--- config.mk ---
export PLATFORM = asap7
export DESIGN_NAME = tapper_lane_engine
export DESIGN_NICKNAME = d
export VERILOG_FILES = /design/src/rtl/tapper_lane_engine.sv
export SDC_FILE = /design/constraint.sdc
export NUM_CORES = 1
export LEC_CHECK = 0
export ABC_AREA = 0
export ABC_CLOCK_PERIOD_IN_PS = 710
export BUFFER_PORTS_ARGS = -buffer_cell BUFx2_ASAP7_75t_R
export CAP_MARGIN = 20
export CORE_MARGIN = 1.5
export CORE_UTILIZATION = 25
export CORNER = TC
export DETAILED_ROUTE_END_ITERATION = 12
export RECOVER_POWER = 50
export SLEW_MARGIN = 40
export SYNTH_ARGS = -nofsm -noshare
export SYNTH_HDL_FRONTEND = slang
export SYNTH_SLANG_ARGS = --single-unit
--- constraint.sdc ---
# times in ps, capacitances in fF
create_clock -name clk -period 710 [get_ports clk]
set_clock_uncertainty 5 [all_clocks]
set_input_delay 142 -clock clk [delete_from_list [all_inputs] [get_ports clk]]
set_output_delay 142 -clock clk [all_outputs]
set_load 2 [all_outputs]
--- src/rtl/tapper_lane_engine.sv ---
// tapper_lane_engine
// Game-state engine for the bar-tapper game. Each of NUM_LANES lanes holds one
// cup sliding left from the bartender and one customer walking right from the
// spawn point. The engine resolves hits, misses, score and lives, and runs the
// IDLE / PLAY / OVER game FSM.
//
// Ports:
//   clk          system clock
//   rst          asynchronous active-low reset
//   start        one-cycle pulse, starts a new game from IDLE or OVER
//   throw_valid  one-cycle pulse, throws a cup into throw_lane
//   throw_lane   lane index of the throw
//   cup_x        cup x per lane, lane i at [i*X_WIDTH +: X_WIDTH]
//   cup_active   cup i is sliding
//   cust_x       customer x per lane, same packing as cup_x
//   hit          one-cycle pulse per lane when a cup reaches its customer
//   miss         one-cycle pulse per lane when a customer reaches the bar
//   score        hits this game, saturating at 255
//   lives        remaining lives
//   playing      FSM is in PLAY
//   game_over    FSM is in OVER
module tapper_lane_engine #(
    parameter int NUM_LANES  = 4,
    parameter int LANE_W     = 2,
    parameter int X_WIDTH    = 10,
    parameter int PLAYER_X   = 400,
    parameter int CUS_MIN_X  = 60,
    parameter int CUP_W      = 20,
    parameter int CUST_W     = 20,
    parameter int CUP_DELAY  = 1000000,
    parameter int CUST_DELAY = 4000000,
    parameter int CUP_STEP   = 1,
    parameter int CUST_STEP  = 1,
    parameter int LIVES      = 3
) (
    input  logic                         clk,
    input  logic                         rst,
    input  logic                         start,
    input  logic                         throw_valid,
    input  logic [LANE_W-1:0]            throw_lane,
    output logic [NUM_LANES*X_WIDTH-1:0] cup_x,
    output logic [NUM_LANES-1:0]         cup_active,
    output logic [NUM_LANES*X_WIDTH-1:0] cust_x,
    output logic [NUM_LANES-1:0]         hit,
    output logic [NUM_LANES-1:0]         miss,
    output logic [7:0]                   score,
    output logic [2:0]                   lives,
    output logic                         playing,
    output logic                         game_over
);

    typedef enum logic [1:0] {S_IDLE = 2'd0, S_PLAY = 2'd1, S_OVER = 2'd2} state_t;

    localparam int CUP_CW  = (CUP_DELAY  > 1) ? $clog2(CUP_DELAY)  : 1;
    localparam int CUST_CW = (CUST_DELAY > 1) ? $clog2(CUST_DELAY) : 1;

    localparam logic [X_WIDTH-1:0] LAUNCH_X    = X_WIDTH'(PLAYER_X - CUP_W);
    localparam logic [X_WIDTH-1:0] SPAWN_X     = X_WIDTH'(CUS_MIN_X);
    localparam logic [X_WIDTH-1:0] CUP_STEP_X  = X_WIDTH'(CUP_STEP);
    localparam logic [X_WIDTH-1:0] CUST_STEP_X = X_WIDTH'(CUST_STEP);
    localparam logic [X_WIDTH:0]   CUP_STEP_E  = (X_WIDTH+1)'(CUP_STEP);
    localparam logic [X_WIDTH:0]   CUST_W_E    = (X_WIDTH+1)'(CUST_W);
    localparam logic [X_WIDTH:0]   PLAYER_X_E  = (X_WIDTH+1)'(PLAYER_X);
    localparam logic [CUP_CW-1:0]  CUP_LAST    = CUP_CW'(CUP_DELAY - 1);
    localparam logic [CUST_CW-1:0] CUST_LAST   = CUST_CW'(CUST_DELAY - 1);
    localparam logic [CUP_CW-1:0]  CUP_ONE     = CUP_CW'(1);
    localparam logic [CUST_CW-1:0] CUST_ONE    = CUST_CW'(1);
    localparam logic [2:0]         LIVES_INIT  = 3'(LIVES);

    // Number of set bits in a per-lane vector (NUM_LANES <= 8 fits in 4 bits).
    function automatic logic [3:0] count_ones(input logic [NUM_LANES-1:0] v);
        logic [3:0] n;
        n = 4'd0;
        for (int i = 0; i < NUM_LANES; i++) begin
            n = n + {3'd0, v[i]};
        end
        return n;
    endfunction

    // Cup has reached the customer's right edge; one extra bit so the sum never wraps.
    function automatic logic cup_at_cust(input logic [X_WIDTH-1:0] cup, input logic [X_WIDTH-1:0] cust);
        return ({1'b0, cup} <= ({1'b0, cust} + CUST_W_E));
    endfunction

    // Customer's right edge has reached the bartender.
    function automatic logic cust_at_bar(input logic [X_WIDTH-1:0] cust);
        return (({1'b0, cust} + CUST_W_E) >= PLAYER_X_E);
    endfunction

    state_t                         state_r, state_nxt_s;
    logic [NUM_LANES*X_WIDTH-1:0]   cup_x_r, cup_x_nxt_s;
    logic [NUM_LANES*X_WIDTH-1:0]   cust_x_r, cust_x_nxt_s;
    logic [NUM_LANES-1:0]           cup_active_r, cup_act_nxt_s;
    logic [NUM_LANES-1:0]           hit_r, hit_nxt_s, miss_r, miss_nxt_s;
    logic [7:0]                     score_r, score_nxt_s;
    logic [2:0]                     lives_r, lives_nxt_s, lives_left_s;
    logic                           playing_r, game_over_r;
    logic [CUP_CW-1:0]              cup_cnt_r, cup_cnt_nxt_s;
    logic [CUST_CW-1:0]             cust_cnt_r, cust_cnt_nxt_s;
    logic                           cup_tick_s, cust_tick_s;
    logic [NUM_LANES-1:0]           hit_det_s, miss_det_s, throw_s;
    logic [8:0]                     score_sum_s;
    logic [3:0]                     miss_cnt_s;

    // Per-lane event detection from the registered positions.
    always_comb begin
        hit_det_s  = '0;
        miss_det_s = '0;
        throw_s    = '0;
        for (int i = 0; i < NUM_LANES; i++) begin
            hit_det_s[i]  = cup_active_r[i] && cup_at_cust(cup_x_r[i*X_WIDTH +: X_WIDTH], cust_x_r[i*X_WIDTH +: X_WIDTH]);
            miss_det_s[i] = !hit_det_s[i] && cust_at_bar(cust_x_r[i*X_WIDTH +: X_WIDTH]);
            // Lanes beyond NUM_LANES never match, so such throws fall away.
            throw_s[i]    = throw_valid && (int'(throw_lane) == i) && !cup_active_r[i];
        end
        cup_tick_s   = (cup_cnt_r == CUP_LAST);
        cust_tick_s  = (cust_cnt_r == CUST_LAST);
        score_sum_s  = {1'b0, score_r} + {5'd0, count_ones(hit_det_s)};
        miss_cnt_s   = count_ones(miss_det_s);
        lives_left_s = (miss_cnt_s >= {1'b0, lives_r}) ? 3'd0 : (lives_r - miss_cnt_s[2:0]);
    end

    // Game FSM next state plus all lane / score / lives updates.
    always_comb begin
        state_nxt_s    = state_r;
        cup_x_nxt_s    = cup_x_r;
        cup_act_nxt_s  = cup_active_r;
        cust_x_nxt_s   = cust_x_r;
        hit_nxt_s      = '0;
        miss_nxt_s     = '0;
        score_nxt_s    = score_r;
        lives_nxt_s    = lives_r;
        cup_cnt_nxt_s  = cup_cnt_r;
        cust_cnt_nxt_s = cust_cnt_r;
        case (state_r)
            S_IDLE, S_OVER: begin
                if (start) begin
                    state_nxt_s    = S_PLAY;
                    cup_x_nxt_s    = {NUM_LANES{LAUNCH_X}};
                    cup_act_nxt_s  = '0;
                    cust_x_nxt_s   = {NUM_LANES{SPAWN_X}};
                    score_nxt_s    = 8'd0;
                    lives_nxt_s    = LIVES_INIT;
                    cup_cnt_nxt_s  = '0;
                    cust_cnt_nxt_s = '0;
                end else begin
                    state_nxt_s = state_r;
                end
            end
            S_PLAY: begin
                cup_cnt_nxt_s  = cup_tick_s  ? '0 : (cup_cnt_r + CUP_ONE);
                cust_cnt_nxt_s = cust_tick_s ? '0 : (cust_cnt_r + CUST_ONE);
                for (int i = 0; i < NUM_LANES; i++) begin
                    if (hit_det_s[i]) begin
                        // Hit wins the lane: a same-cycle throw is dropped (cup still active).
                        cup_act_nxt_s[i]                   = 1'b0;
                        cup_x_nxt_s[i*X_WIDTH +: X_WIDTH]  = LAUNCH_X;
                        cust_x_nxt_s[i*X_WIDTH +: X_WIDTH] = SPAWN_X;
                    end else begin
                        if (miss_det_s[i]) begin
                            cust_x_nxt_s[i*X_WIDTH +: X_WIDTH] = SPAWN_X;
                        end else if (cust_tick_s) begin
                            cust_x_nxt_s[i*X_WIDTH +: X_WIDTH] = cust_x_r[i*X_WIDTH +: X_WIDTH] + CUST_STEP_X;
                        end else begin
                            cust_x_nxt_s[i*X_WIDTH +: X_WIDTH] = cust_x_r[i*X_WIDTH +: X_WIDTH];
                        end
                        if (throw_s[i]) begin
                            cup_act_nxt_s[i]                  = 1'b1;
                            cup_x_nxt_s[i*X_WIDTH +: X_WIDTH] = LAUNCH_X;
                        end else if (cup_active_r[i] && cup_tick_s) begin
                            // Slide left, floored at zero.
                            cup_x_nxt_s[i*X_WIDTH +: X_WIDTH] =
                                ({1'b0, cup_x_r[i*X_WIDTH +: X_WIDTH]} >= CUP_STEP_E) ?
                                (cup_x_r[i*X_WIDTH +: X_WIDTH] - CUP_STEP_X) : '0;
                        end else begin
                            cup_x_nxt_s[i*X_WIDTH +: X_WIDTH] = cup_x_r[i*X_WIDTH +: X_WIDTH];
                        end
                    end
                end
                hit_nxt_s   = hit_det_s;
                miss_nxt_s  = miss_det_s;
                score_nxt_s = score_sum_s[8] ? 8'hFF : score_sum_s[7:0];
                lives_nxt_s = lives_left_s;
                if (lives_left_s == 3'd0) begin
                    state_nxt_s = S_OVER;
                end else begin
                    state_nxt_s = S_PLAY;
                end
            end
            default: begin
                state_nxt_s = S_IDLE;
            end
        endcase
    end

    // State and output registers.
    always_ff @(posedge clk or negedge rst) begin
        if (!rst) begin
            state_r      <= S_IDLE;
            cup_x_r      <= {NUM_LANES{LAUNCH_X}};
            cup_active_r <= '0;
            cust_x_r     <= {NUM_LANES{SPAWN_X}};
            hit_r        <= '0;
            miss_r       <= '0;
            score_r      <= 8'd0;
            lives_r      <= LIVES_INIT;
            playing_r    <= 1'b0;
            game_over_r  <= 1'b0;
            cup_cnt_r    <= '0;
            cust_cnt_r   <= '0;
        end else begin
            state_r      <= state_nxt_s;
            cup_x_r      <= cup_x_nxt_s;
            cup_active_r <= cup_act_nxt_s;
            cust_x_r     <= cust_x_nxt_s;
            hit_r        <= hit_nxt_s;
            miss_r       <= miss_nxt_s;
            score_r      <= score_nxt_s;
            lives_r      <= lives_nxt_s;
            playing_r    <= (state_nxt_s == S_PLAY);
            game_over_r  <= (state_nxt_s == S_OVER);
            cup_cnt_r    <= cup_cnt_nxt_s;
            cust_cnt_r   <= cust_cnt_nxt_s;
        end
    end

    assign cup_x      = cup_x_r;
    assign cup_active = cup_active_r;
    assign cust_x     = cust_x_r;
    assign hit        = hit_r;
    assign miss       = miss_r;
    assign score      = score_r;
    assign lives      = lives_r;
    assign playing    = playing_r;
    assign game_over  = game_over_r;

endmodule

==> results.json, run 1 <==
{
  "hold_violations": 0,
  "cp-end-kind": "flip-flop",
  "yosys.area.top_type_share_pct": 37.04,
  "worst_slew_pin_slew_ps": 230.6,
  "m4_length_um": 382,
  "max_stage_delay_ps": 95,
  "drt-vias-per-instance": 7.329,
  "cap_violations": 0,
  "status": "completed",
  "nets": 1354,
  "synth_flop_cell": "DFFASRHQNx1",
  "io_buffers": 106,
  "synth_cell_types": 39,
  "worst-setup-path-type": "flip-flop to flip-flop",
  "vdd_drop_max_mv": 2.792,
  "cts_buffers": 17,
  "p_leak_uw": 0.1422,
  "cp-start-kind": "flip-flop",
  "cellPowerDensity_mw_per_mm2": 5877,
  "num_rows": 89,
  "dieArea_um2": 739.6,
  "cts_sinks": 143,
  "die_y_um": 27.20,
  "synth_commonest_cells": "INVx1, DFFASRHQNx1, AO21x1",
  "ant_nets": 0,
  "post-route-cell-area_um2": 169.1,
  "grt_pass1_vias": 9922,
  "ios": 111,
  "synth_area_leaders": "DFFASRHQNx1, AO21x1, INVx1",
  "clk_pin_slew_ps": 12,
  "fmax_mhz": 1549,
  "yosysMostFrequentCell": "INVx1",
  "wl_per_cell_um": 2.324,
  "syn_inst": 1119,
  "setup_viol": 0,
  "route.m3.wl_mm": 1.676,
  "post-dp-hpwl_mm": 2.653,
  "dr.pass1.iters": 4,
  "timing.final.crit_share_pct": 90.95,
  "root_buffer": "BUFx8",
  "finalCriticalPeriod_ps": 645.7,
  "grt_max_degree": 54,
  "dp_cells": 1499,
  "die_w_um": 27.20,
  "initial_core_util_pct": 25.23,
  "synth_top_area_cell": "DFFASRHQNx1",
  "tns_ps": 0,
  "final_util_pct": 29.16,
  "layout-drive-gt1-share_pct": 28.47,
  "antenna_cells": 0,
  "dpl_cell_area_um2": 162.2,
  "hp-class": "flip-flop to flip-flop",
  "area_delta_synth_final_pct": 15.55,
  "arrival_ps": 698,
  "cts_buffer_depth": 2,
  "num_vias": 11240,
  "wirelength_mm": 3.565,
  "synth_area_per_cell_um2": 0.1308,
  "slew_viol_final": 0,
  "p_int_uw": 566.6,
  "drt_iter0_markers": 341,
  "rrSetupSlack_ps": 64,
  "overflow": 0,
  "finalNonFillerCells": 1534,
  "grt_pass1_wl_mm": 5.467,
  "slowest_stage": "DFFASRHQNx1",
  "synth_seq_cells": 143,
  "async_flop_share_pct": 100.0,
  "cp_max_fo": 11,
  "power.share.combinational_pct": 44.3,
  "netlist_area_um2": 146.4,
  "core_um2": 580.0,
  "grt_usage_pct": 5.812,
  "gp_congestion": 0.5577,
  "clk_latency_ps": 81,
  "p_switching_uw": 427.2,
  "drc": 0,
  "seq_area_frac_synth_pct": 37.04,
  "path_cells": "OAI21x1, AND4x1, OR3x1, AO22x1, AND3x1, OA31x2, OR2x2, FAx1, BUFx3, AND3x1, XNOR2x2, FAx1, XOR2x2, AND4x1, AO221x1",
  "synth-warning-count": 1,
  "rsz0062_at_grt": "false",
  "slew-limit-headroom_pct": 27.95,
  "wl_m2_mm": 1.436,
  "required_ps": 762,
  "cts_tree": "built",
  "p_clk_share_pct": 29.9,
  "power.share.switching_pct": 42.98,
  "sequentialPowerShare_pct": 25.8,
  "htree_levels": 4
}
==> through the flow <==
step | worst slack (ps) | total power (uW) | hold slack [ps]
6_report | 64.29 | 994.0 | 60.24
5_1_grt | 44.05 | 1032 | 63.15
4_1_cts | 23.08 | 1001 | 60.20
3_5_place_dp | 27.60 | 701.3 | 60.49
3_3_place_gp | 44.72 | 699.3 | 59.81
2_1_floorplan | 64.99 | 632.8 | 55.99
==> path summary, 6_finish.rpt <==
kind                                     start             end  cells after the start
worst max-delay path                 cust_x[2]        lives[2]                     15
worst max register to register       cust_x[2]        lives[2]                     15
worst min register to register  cust_cnt_r[21]  cust_cnt_r[21]                      1
worst min-delay path            cust_cnt_r[21]  cust_cnt_r[21]                      1
max in group asynchronous                  rst      cust_x[13]                      3
min in group asynchronous                  rst       cup_x[31]                      1
==> repair_timing <==
item | in CTS | in global routing
endpoints found under the setup margin | 0 | 3
hold buffers | 0 | 0
setup buffers | 0 | 2
gates resized for setup | 0 | 0
==> kinds of logic (layout without fill, tap and decap cells) <==
kind of cell	count (synthesis)	count (layout)	share of synthesized area [%]
fa+ha+maj	9	9	1.006
other cells	2	147	0.05977
xor+xnor	41	41	4.493
simple gates	357	357	22.50
compound gates	344	344	27.05
buf+inv	223	315	7.850
flops	143	143	37.04
==> per-layer routing <==
layer / global-route usage (%) / vias to the layer above / share of wire (%)
M1: - / 4188 / -
M4: 2.479 / 71 / 11
M6: 0 / 0 / 0
M7: 0 / - / 0
M3: 10.96 / 608 / 47
M5: 1.169 / 2 / 2.0
M2: 13.89 / 6374 / 40
==> registers in the layout, summed over array words and instances (netlist names) <==
| signal | count |
|---|---|
| cust_x | 36 |
| cup_active | 4 |
| cup_cnt_r | 20 |
| cust_cnt_r | 22 |
| cup_x | 40 |
| score | 8 |
| lives | 3 |
| miss | 4 |
| game_over | 1 |
| playing | 1 |
| hit | 4 |
==> cell usage in the layout (no fill, tap or decap), drive strengths merged, types with 5 or more instances in the layout <==
master       n
INV        175
DFFASRHQN  143
TIEHI      143
BUF        140
AO21       107
AND3        68
OA21        60
OR3         60
OAI21       48
AND2        42
NAND2       42
NOR2        39
XNOR2       34
OR4         34
OR2         32
OA211       29
AOI21       26
AND4        18
OR5         13
AO22        12
OAI22       12
AOI22        8
OA22         7
XOR2         7
OA31         7
AO31         7
AO32         6
MAJ          5
AO221        5
NAND3        5
==> power by group through the flow <==
| stage | registers [uW] | clock network [uW] | logic [uW] |
|---|---|---|---|
| after floorplan | 246 | 0 | 387 |
| after global placement | 259 | 0 | 440 |
| after detailed placement | 260 | 0 | 441 |
| after CTS | 256 | 302 | 443 |
| after global routing | 259 | 310 | 463 |
| final | 256 | 297 | 440 |
==> cell type report <==
type | count | area [um^2]
clock inverters | 8 | 0.6707
repair buffers | 117 | 8.602
fillers | 2662 | 410.9
tie cells | 147 | 6.430
flip-flops and latches | 143 | 54.21
clock buffers | 23 | 6.109
inverters | 167 | 7.334
multi-input cells | 751 | 80.57
well taps | 178 | 5.190
==> critical path: cells and delay by family, from the launching register on <==
kind	cells	cell delay, ps
AOI/OAI and AO/OA	4	150
xor gates and xnor gates	2	69
DFF	1	95
and+or+nand+nor	6	181
adders and majority gates	2	89
buffers and inverters	1	29
(Power assumes the default switching activity.)
==> run 2, diff against run 1 <==
--- a/config.mk
+++ b/config.mk
@@ -5,7 +5,7 @@
 export SDC_FILE = /design/constraint.sdc
 export NUM_CORES = 1
 export LEC_CHECK = 0
-export ABC_AREA = 0
+export ABC_AREA = 1
 export ABC_CLOCK_PERIOD_IN_PS = 710
 export BUFFER_PORTS_ARGS = -buffer_cell BUFx2_ASAP7_75t_R
 export CAP_MARGIN = 20
@@ -14,6 +14,7 @@
 export CORNER = TC
 export DETAILED_ROUTE_END_ITERATION = 12
 export RECOVER_POWER = 50
+export REMOVE_ABC_BUFFERS = 1
 export SLEW_MARGIN = 40
 export SYNTH_ARGS = -nofsm -noshare
 export SYNTH_HDL_FRONTEND = slang
==> results.json, run 2 <==
{
  "status": "completed",
  "cp_max_fo": 6,
  "fmax_mhz": 1502,
  "min_from": "cust_x[16]",
  "synth_cell_types": 44,
  "yosys.area.top_type_share_pct": 36.90,
  "wl_per_cell_um": 2.107,
  "worst_slack_ps": 44.36,
  "area_delta_synth_final_pct": 16.42,
  "post-route-cell-area_um2": 171.0,
  "drt_iter0_markers": 186,
  "cts_resized": 0,
  "htree_levels": 4,
  "rrSetupSlack_ps": 44,
  "ios": 111,
  "core_um2": 581.3,
  "cts_tree": "built",
  "hp-class": "flip-flop to flip-flop",
  "arrival_ps": 712,
  "cp-end-kind": "flip-flop",
  "ant_nets": 0,
  "seq_area_frac_synth_pct": 36.90,
  "timing.final.crit_share_pct": 93.75,
  "antenna_cells": 0,
  "r2r-start": "cust_x[12]",
  "power_uw": 1537,
  "slew_viol_final": 0,
  "required_ps": 756,
  "whs_ps": 50.59,
  "netlist_area_um2": 146.9,
  "worst_slew_pin_slew_ps": 278.6,
  "setup_viol": 0,
  "cp-start-kind": "flip-flop",
  "cellPowerDensity_mw_per_mm2": 8989,
  "finalNonFillerCells": 1591,
  "num_vias": 10580,
  "drc": 0,
  "dp_cells": 1559,
  "finalCriticalPeriod_ps": 665.6,
  "dr.pass1.iters": 4,
  "synth_top_area_cell": "DFFASRHQNx1",
  "largest_register_ffs": 40,
  "layout-drive-gt1-share_pct": 21.94,
  "synth_area_leaders": "DFFASRHQNx1, NAND2x1, NOR2x1",
  "grt_pass1_vias": 9467,
  "hold_violations": 0,
  "cts_setup_buffers": 0,
  "syn_inst": 1156,
  "overflow": 0,
  "rsz0062_at_grt": "false",
  "synth_flop_cell": "DFFASRHQNx1",
  "final_cell_mix": "INVx1, DFFASRHQNx1, TIEHIx1",
  "worst-setup-path-type": "flip-flop to flip-flop",
  "initial_core_util_pct": 25.27,
  "vdd_drop_max_mv": 2.771,
  "clk_latency_ps": 81,
  "grt_pass1_wl_mm": 5.161,
  "drt-vias-per-instance": 6.651,
  "dpl_cell_area_um2": 164.7,
  "synth_seq_cells": 143,
  "grt_max_degree": 58,
  "critical_path.reg2reg.endpoint": "lives[1]",
  "clk_pin_slew_ps": 13,
  "whs_path_depth": 1,
  "root_buffer": "BUFx8",
  "cts_sinks": 143,
  "cts_buffer_depth": 2,
  "hold_buffers": 0,
  "min_to": "cust_x[16]",
  "synth_commonest_cells": "INVx1, DFFASRHQNx1, NAND2x1",
  "gp_congestion": 0.5537,
  "cts_buffers": 17,
  "slew-limit-headroom_pct": 12.95,
  "post-dp-hpwl_mm": 2.643,
  "die_w_um": 27.24,
  "dieArea_um2": 742.0,
  "rr_worst_depth": 17,
  "synth_area_per_cell_um2": 0.1271,
  "io_buffers": 106,
  "grt_usage_pct": 5.499,
  "async_flop_share_pct": 100.0,
  "p_leak_uw": 0.1299,
  "num_rows": 89,
  "dpl_worst_slack_ps": 53.84,
  "yosysMostFrequentCell": "INVx1",
  "cap_violations": 0,
  "wirelength_mm": 3.352,
  "die_y_um": 27.24,
  "nets": 1410,
  "final_common_cell": "INVx1",
  "n_fill_cell": 2653,
  "synth-warning-count": 1
}
==> run 2: changes by cell type in the layout (fill, tap and decap cells not counted), moves of 30 or more <==
cell and delta:
NAND2x1 +84, NOR2x1 +70, INVx1 +54, XOR2x2 +47
OR3x1 -32, AND3x1 -30, XNOR2x2 -30
==> run 2: report_power, final <==
part,internal [uW],switching [uW]
logic,340,523
registers,284,85.4
clock network,189,116
total,812,725
==> run 2: metrics by stage <==
step           setup TNS (ps)  util (%)
2_1_floorplan          -18.95         -
4_1_cts                     0     29.55
3_3_place_gp                0     28.22
3_5_place_dp                0     28.33
5_1_grt                     0     29.42
6_report                    0     29.42
==> run 2: worst max path at each step <==
stage	from	slack, ps	end
floorplan	game_over	-15	cup_x[17]
global placement	cust_x[12]	61	lives[1]
detailed placement	cust_x[12]	54	lives[1]
CTS	cust_x[12]	50	lives[1]
global route	cust_x[12]	15	lives[1]
finish	cust_x[12]	44	lives[1]
==> run 2: kinds of logic after synthesis <==
| kind of cell | after synthesis | synth area share [%] |
|---|---|---|
| xor gates and xnor gates | 62 | 6.809 |
| other | 2 | 0.05955 |
| and+or+nand+nor | 391 | 24.75 |
| buffers and inverters | 260 | 8.764 |
| adders and majority gates | 6 | 0.7345 |
| DFF | 143 | 36.90 |
| AOI/OAI and AO/OA | 292 | 21.98 |
==> run 2: routing by layer <==
metal	up-vias	part of all wire, %	track usage, %	routed length (um)
M2	5956	38	11.99	1286
M4	93	9.1	2.192	304
M1	4065	-	-	-
M3	467	50	11.20	1677
M6	0	0	0	0
M7	-	0	0	0
M5	0	2.5	1.423	84
==> run 2: cell type report <==
| cell class | instances | area [um^2] | share of cell area [%] |
|---|---|---|---|
| multi-input cells | 751 | 79.72 | 46.62 |
| clock inverters | 10 | 0.9331 | 0.5457 |
| tie cells | 147 | 6.430 | 3.760 |
| flip-flops and latches | 143 | 54.21 | 31.70 |
| clock buffers | 22 | 6.138 | 3.589 |
| inverters | 224 | 9.885 | 5.781 |
| well taps | 178 | 5.190 | 3.035 |
| repair buffers | 116 | 8.500 | 4.971 |
==> run 2: worst max-delay path, stage by stage, from the launching register on <==
cell and delay (ps):
DFFASRHQNx1 72, INVx1 37, AO21x1 39, NAND3x1 26, OR2x2 34, XOR2x2 38, OAI22x1 14, AOI21x1 21
NOR2x1 25, NOR2x1 23, INVx1 17, FAx1 95, NAND3x2 52, XOR2x2 42, FAx1 48, INVx1 17
AOI21x1 13, OAI21x1 16
==> run 3, diff against run 2 <==
--- a/config.mk
+++ b/config.mk
@@ -6,7 +6,7 @@
 export NUM_CORES = 1
 export LEC_CHECK = 0
 export ABC_AREA = 1
-export ABC_CLOCK_PERIOD_IN_PS = 710
+export ABC_CLOCK_PERIOD_IN_PS = 820
 export BUFFER_PORTS_ARGS = -buffer_cell BUFx2_ASAP7_75t_R
 export CAP_MARGIN = 20
 export CORE_MARGIN = 1.5
@@ -15,7 +15,7 @@
 export DETAILED_ROUTE_END_ITERATION = 12
 export RECOVER_POWER = 50
 export REMOVE_ABC_BUFFERS = 1
-export SLEW_MARGIN = 40
+export SLEW_MARGIN = 20
 export SYNTH_ARGS = -nofsm -noshare
 export SYNTH_HDL_FRONTEND = slang
 export SYNTH_SLANG_ARGS = --single-unit
==> constraint.sdc (replaced) <==
# times in ps, capacitances in fF
create_clock -name clk -period 820 [get_ports clk]
set_clock_uncertainty 5 [all_clocks]
set_input_delay 164 -clock clk [delete_from_list [all_inputs] [get_ports clk]]
set_output_delay 164 -clock clk [all_outputs]
set_load 2 [all_outputs]
==> results.json, run 3 (same netlist as run 2, synthesis figures left out) <==
{
  "status": "finished with violations",
  "violations": "slew limit",
  "cts_sinks": 143,
  "num_rows": 89,
  "cp-start-kind": "flip-flop",
  "nets": 1406,
  "clk_latency_ps": 84,
  "hold_violations": 0,
  "finalCriticalPeriod_ps": 661.8,
  "initial_core_util_pct": 25.27,
  "power.share.switching_pct": 47.92,
  "largest_register_ffs": 40,
  "r2r-start": "cust_x[12]",
  "grt-busiest-layer": "M2",
  "m3_usage_pct": 11.17,
  "slowest_stage": "FAx1",
  "timing.final.crit_share_pct": 80.70,
  "cts_buffer_depth": 2,
  "worst-setup-path-type": "flip-flop to flip-flop",
  "fmax_mhz": 1511,
  "m4_usage_pct": 1.822,
  "worst_slew_pin_slew_ps": 397.9,
  "dieArea_um2": 742.0,
  "tns_ps": 0,
  "ios": 111,
  "cpMostUsedCell": "INVx1",
  "hold_buffers": 0,
  "p_leak_uw": 0.1289,
  "arrival_ps": 708,
  "core_um2": 581.3,
  "p_clk_share_pct": 19.3,
  "overflow": 0,
  "n_fill_cell": 2693,
  "cap_violations": 0,
  "ant_nets": 0,
  "wirelength_mm": 3.317,
  "die_w_um": 27.24,
  "rr_worst_depth": 17,
  "cp-end-kind": "flip-flop",
  "drc": 0,
  "hp-class": "flip-flop to flip-flop",
  "slew-limit-headroom_pct": -24.34,
  "drt_iter0_markers": 162,
  "required_ps": 867,
  "layout-drive-gt1-share_pct": 21.65,
  "min_from": "cust_x[16]",
  "min_to": "cust_x[16]",
  "wl_per_cell_um": 2.090,
  "io_buffers": 106,
  "max_stage_delay_ps": 89,
  "post-dp-hpwl_mm": 2.557,
  "rrSetupSlack_ps": 158,
  "grt_usage_pct": 5.493,
  "whs_path_depth": 1,
  "drt-vias-per-instance": 6.628,
  "cts_buffers": 17,
  "final_cell_mix": "INVx1, DFFASRHQNx1, TIEHIx1",
  "final_common_cell": "INVx1",
  "cts_setup_buffers": 0,
  "htree_levels": 4,
  "grt_pass1_vias": 9796,
  "power_uw": 1322,
  "grt_max_degree": 76,
  "slew_viol_final": 146,
  "power.share.combinational_pct": 56.5,
  "die_y_um": 27.24,
  "path_cells": "INVx1, AO21x1, NAND3x1, OR2x2, XOR2x2, OAI22x1, AOI21x1, NOR2x1, NOR2x1, INVx1, FAx1, NAND3x2, XOR2x2, FAx1, INVx1, AOI21x1, OAI21x1",
  "sequentialPowerShare_pct": 24.2,
  "root_buffer": "BUFx8",
  "grt_pass1_wl_mm": 5.180,
  "grt_use_m2_pct": 12.24,
  "num_vias": 10520,
  "critical_path.reg2reg.endpoint": "lives[1]",
  "dr.pass1.iters": 4,
  "setup_viol": 0,
  "rsz0062_at_grt": "false",
  "vdd_drop_max_mv": 2.353,
  "area_delta_synth_final_pct": 16.22,
  "cellPowerDensity_mw_per_mm2": 7742,
  "cts_resized": 0,
  "cts_tree": "built",
  "p_int_uw": 688.2,
  "gp_congestion": 0.5604,
  "cp_max_fo": 6,
  "antenna_cells": 0,
  "clk_pin_slew_ps": 13,
  "p_switching_uw": 633.3
}
[run 3: cell type report]
| class | count | area, um^2 | share of cell area (%) |
|---|---|---|---|
| Tie cell | 147 | 6.430 | 3.766 |
| Multi-Input combinational cell | 751 | 79.67 | 46.67 |
| Timing Repair Buffer | 112 | 8.194 | 4.800 |
| Clock inverter | 14 | 1.764 | 1.033 |
| Sequential cell | 143 | 54.21 | 31.75 |
| Clock buffer | 18 | 5.380 | 3.151 |
| Inverter | 224 | 9.885 | 5.790 |
| Tap cell | 178 | 5.190 | 3.040 |
[run 3: metal layers]
metal | wire, um | vias up
M1 | - | 4054
M2 | 1320 | 5907
M3 | 1659 | 457
M4 | 253 | 100
M5 | 84 | 0
M6 | 0 | 0
M7 | 0 | -
[run 3: how the worst max path moves through the flow]
stage | startpoint | endpoint
3_3_place_gp | cust_x[12] | lives[1]
5_1_grt | cust_x[12] | lives[1]
3_5_place_dp | cust_x[12] | lives[1]
6_report | cust_x[12] | lives[1]
4_1_cts | cust_x[12] | lives[1]
2_1_floorplan | game_over | cup_x[17]
[run 3: power groups by stage]
stage	Combinational, uW	Clock (uW)	Sequential (uW)
detailed placement	755	0	324
finish	747	255	320
floorplan	619	0	313
global route	794	267	325
global placement	749	0	323
CTS	756	259	320
[run 3: worst max-delay path, delay by kind of cell (launching register included)]
| family | cells | cell delay (ps) |
|---|---|---|
| AND/OR/NAND/NOR | 5 | 158 |
| flip-flops | 1 | 73 |
| adder cells (fa/ha/maj) | 2 | 137 |
| buffers and inverters | 3 | 73 |
| XOR/XNOR | 2 | 78 |
| AO/OA/AOI/OAI | 5 | 104 |
[run 3: through the flow]
stage	setup slack (ps)	hold slack, ps	cells	area, um^2	util (%)
floorplan	95.24	49.66	1265	150.3	-
global placement	181.7	51.87	1555	163.9	28.19
detailed placement	170.5	52.46	1555	163.9	28.19
CTS	163.3	52.09	1587	171.0	29.42
global route	132.4	52.54	1587	170.7	29.37
finish	158.2	51.64	1587	170.7	29.37
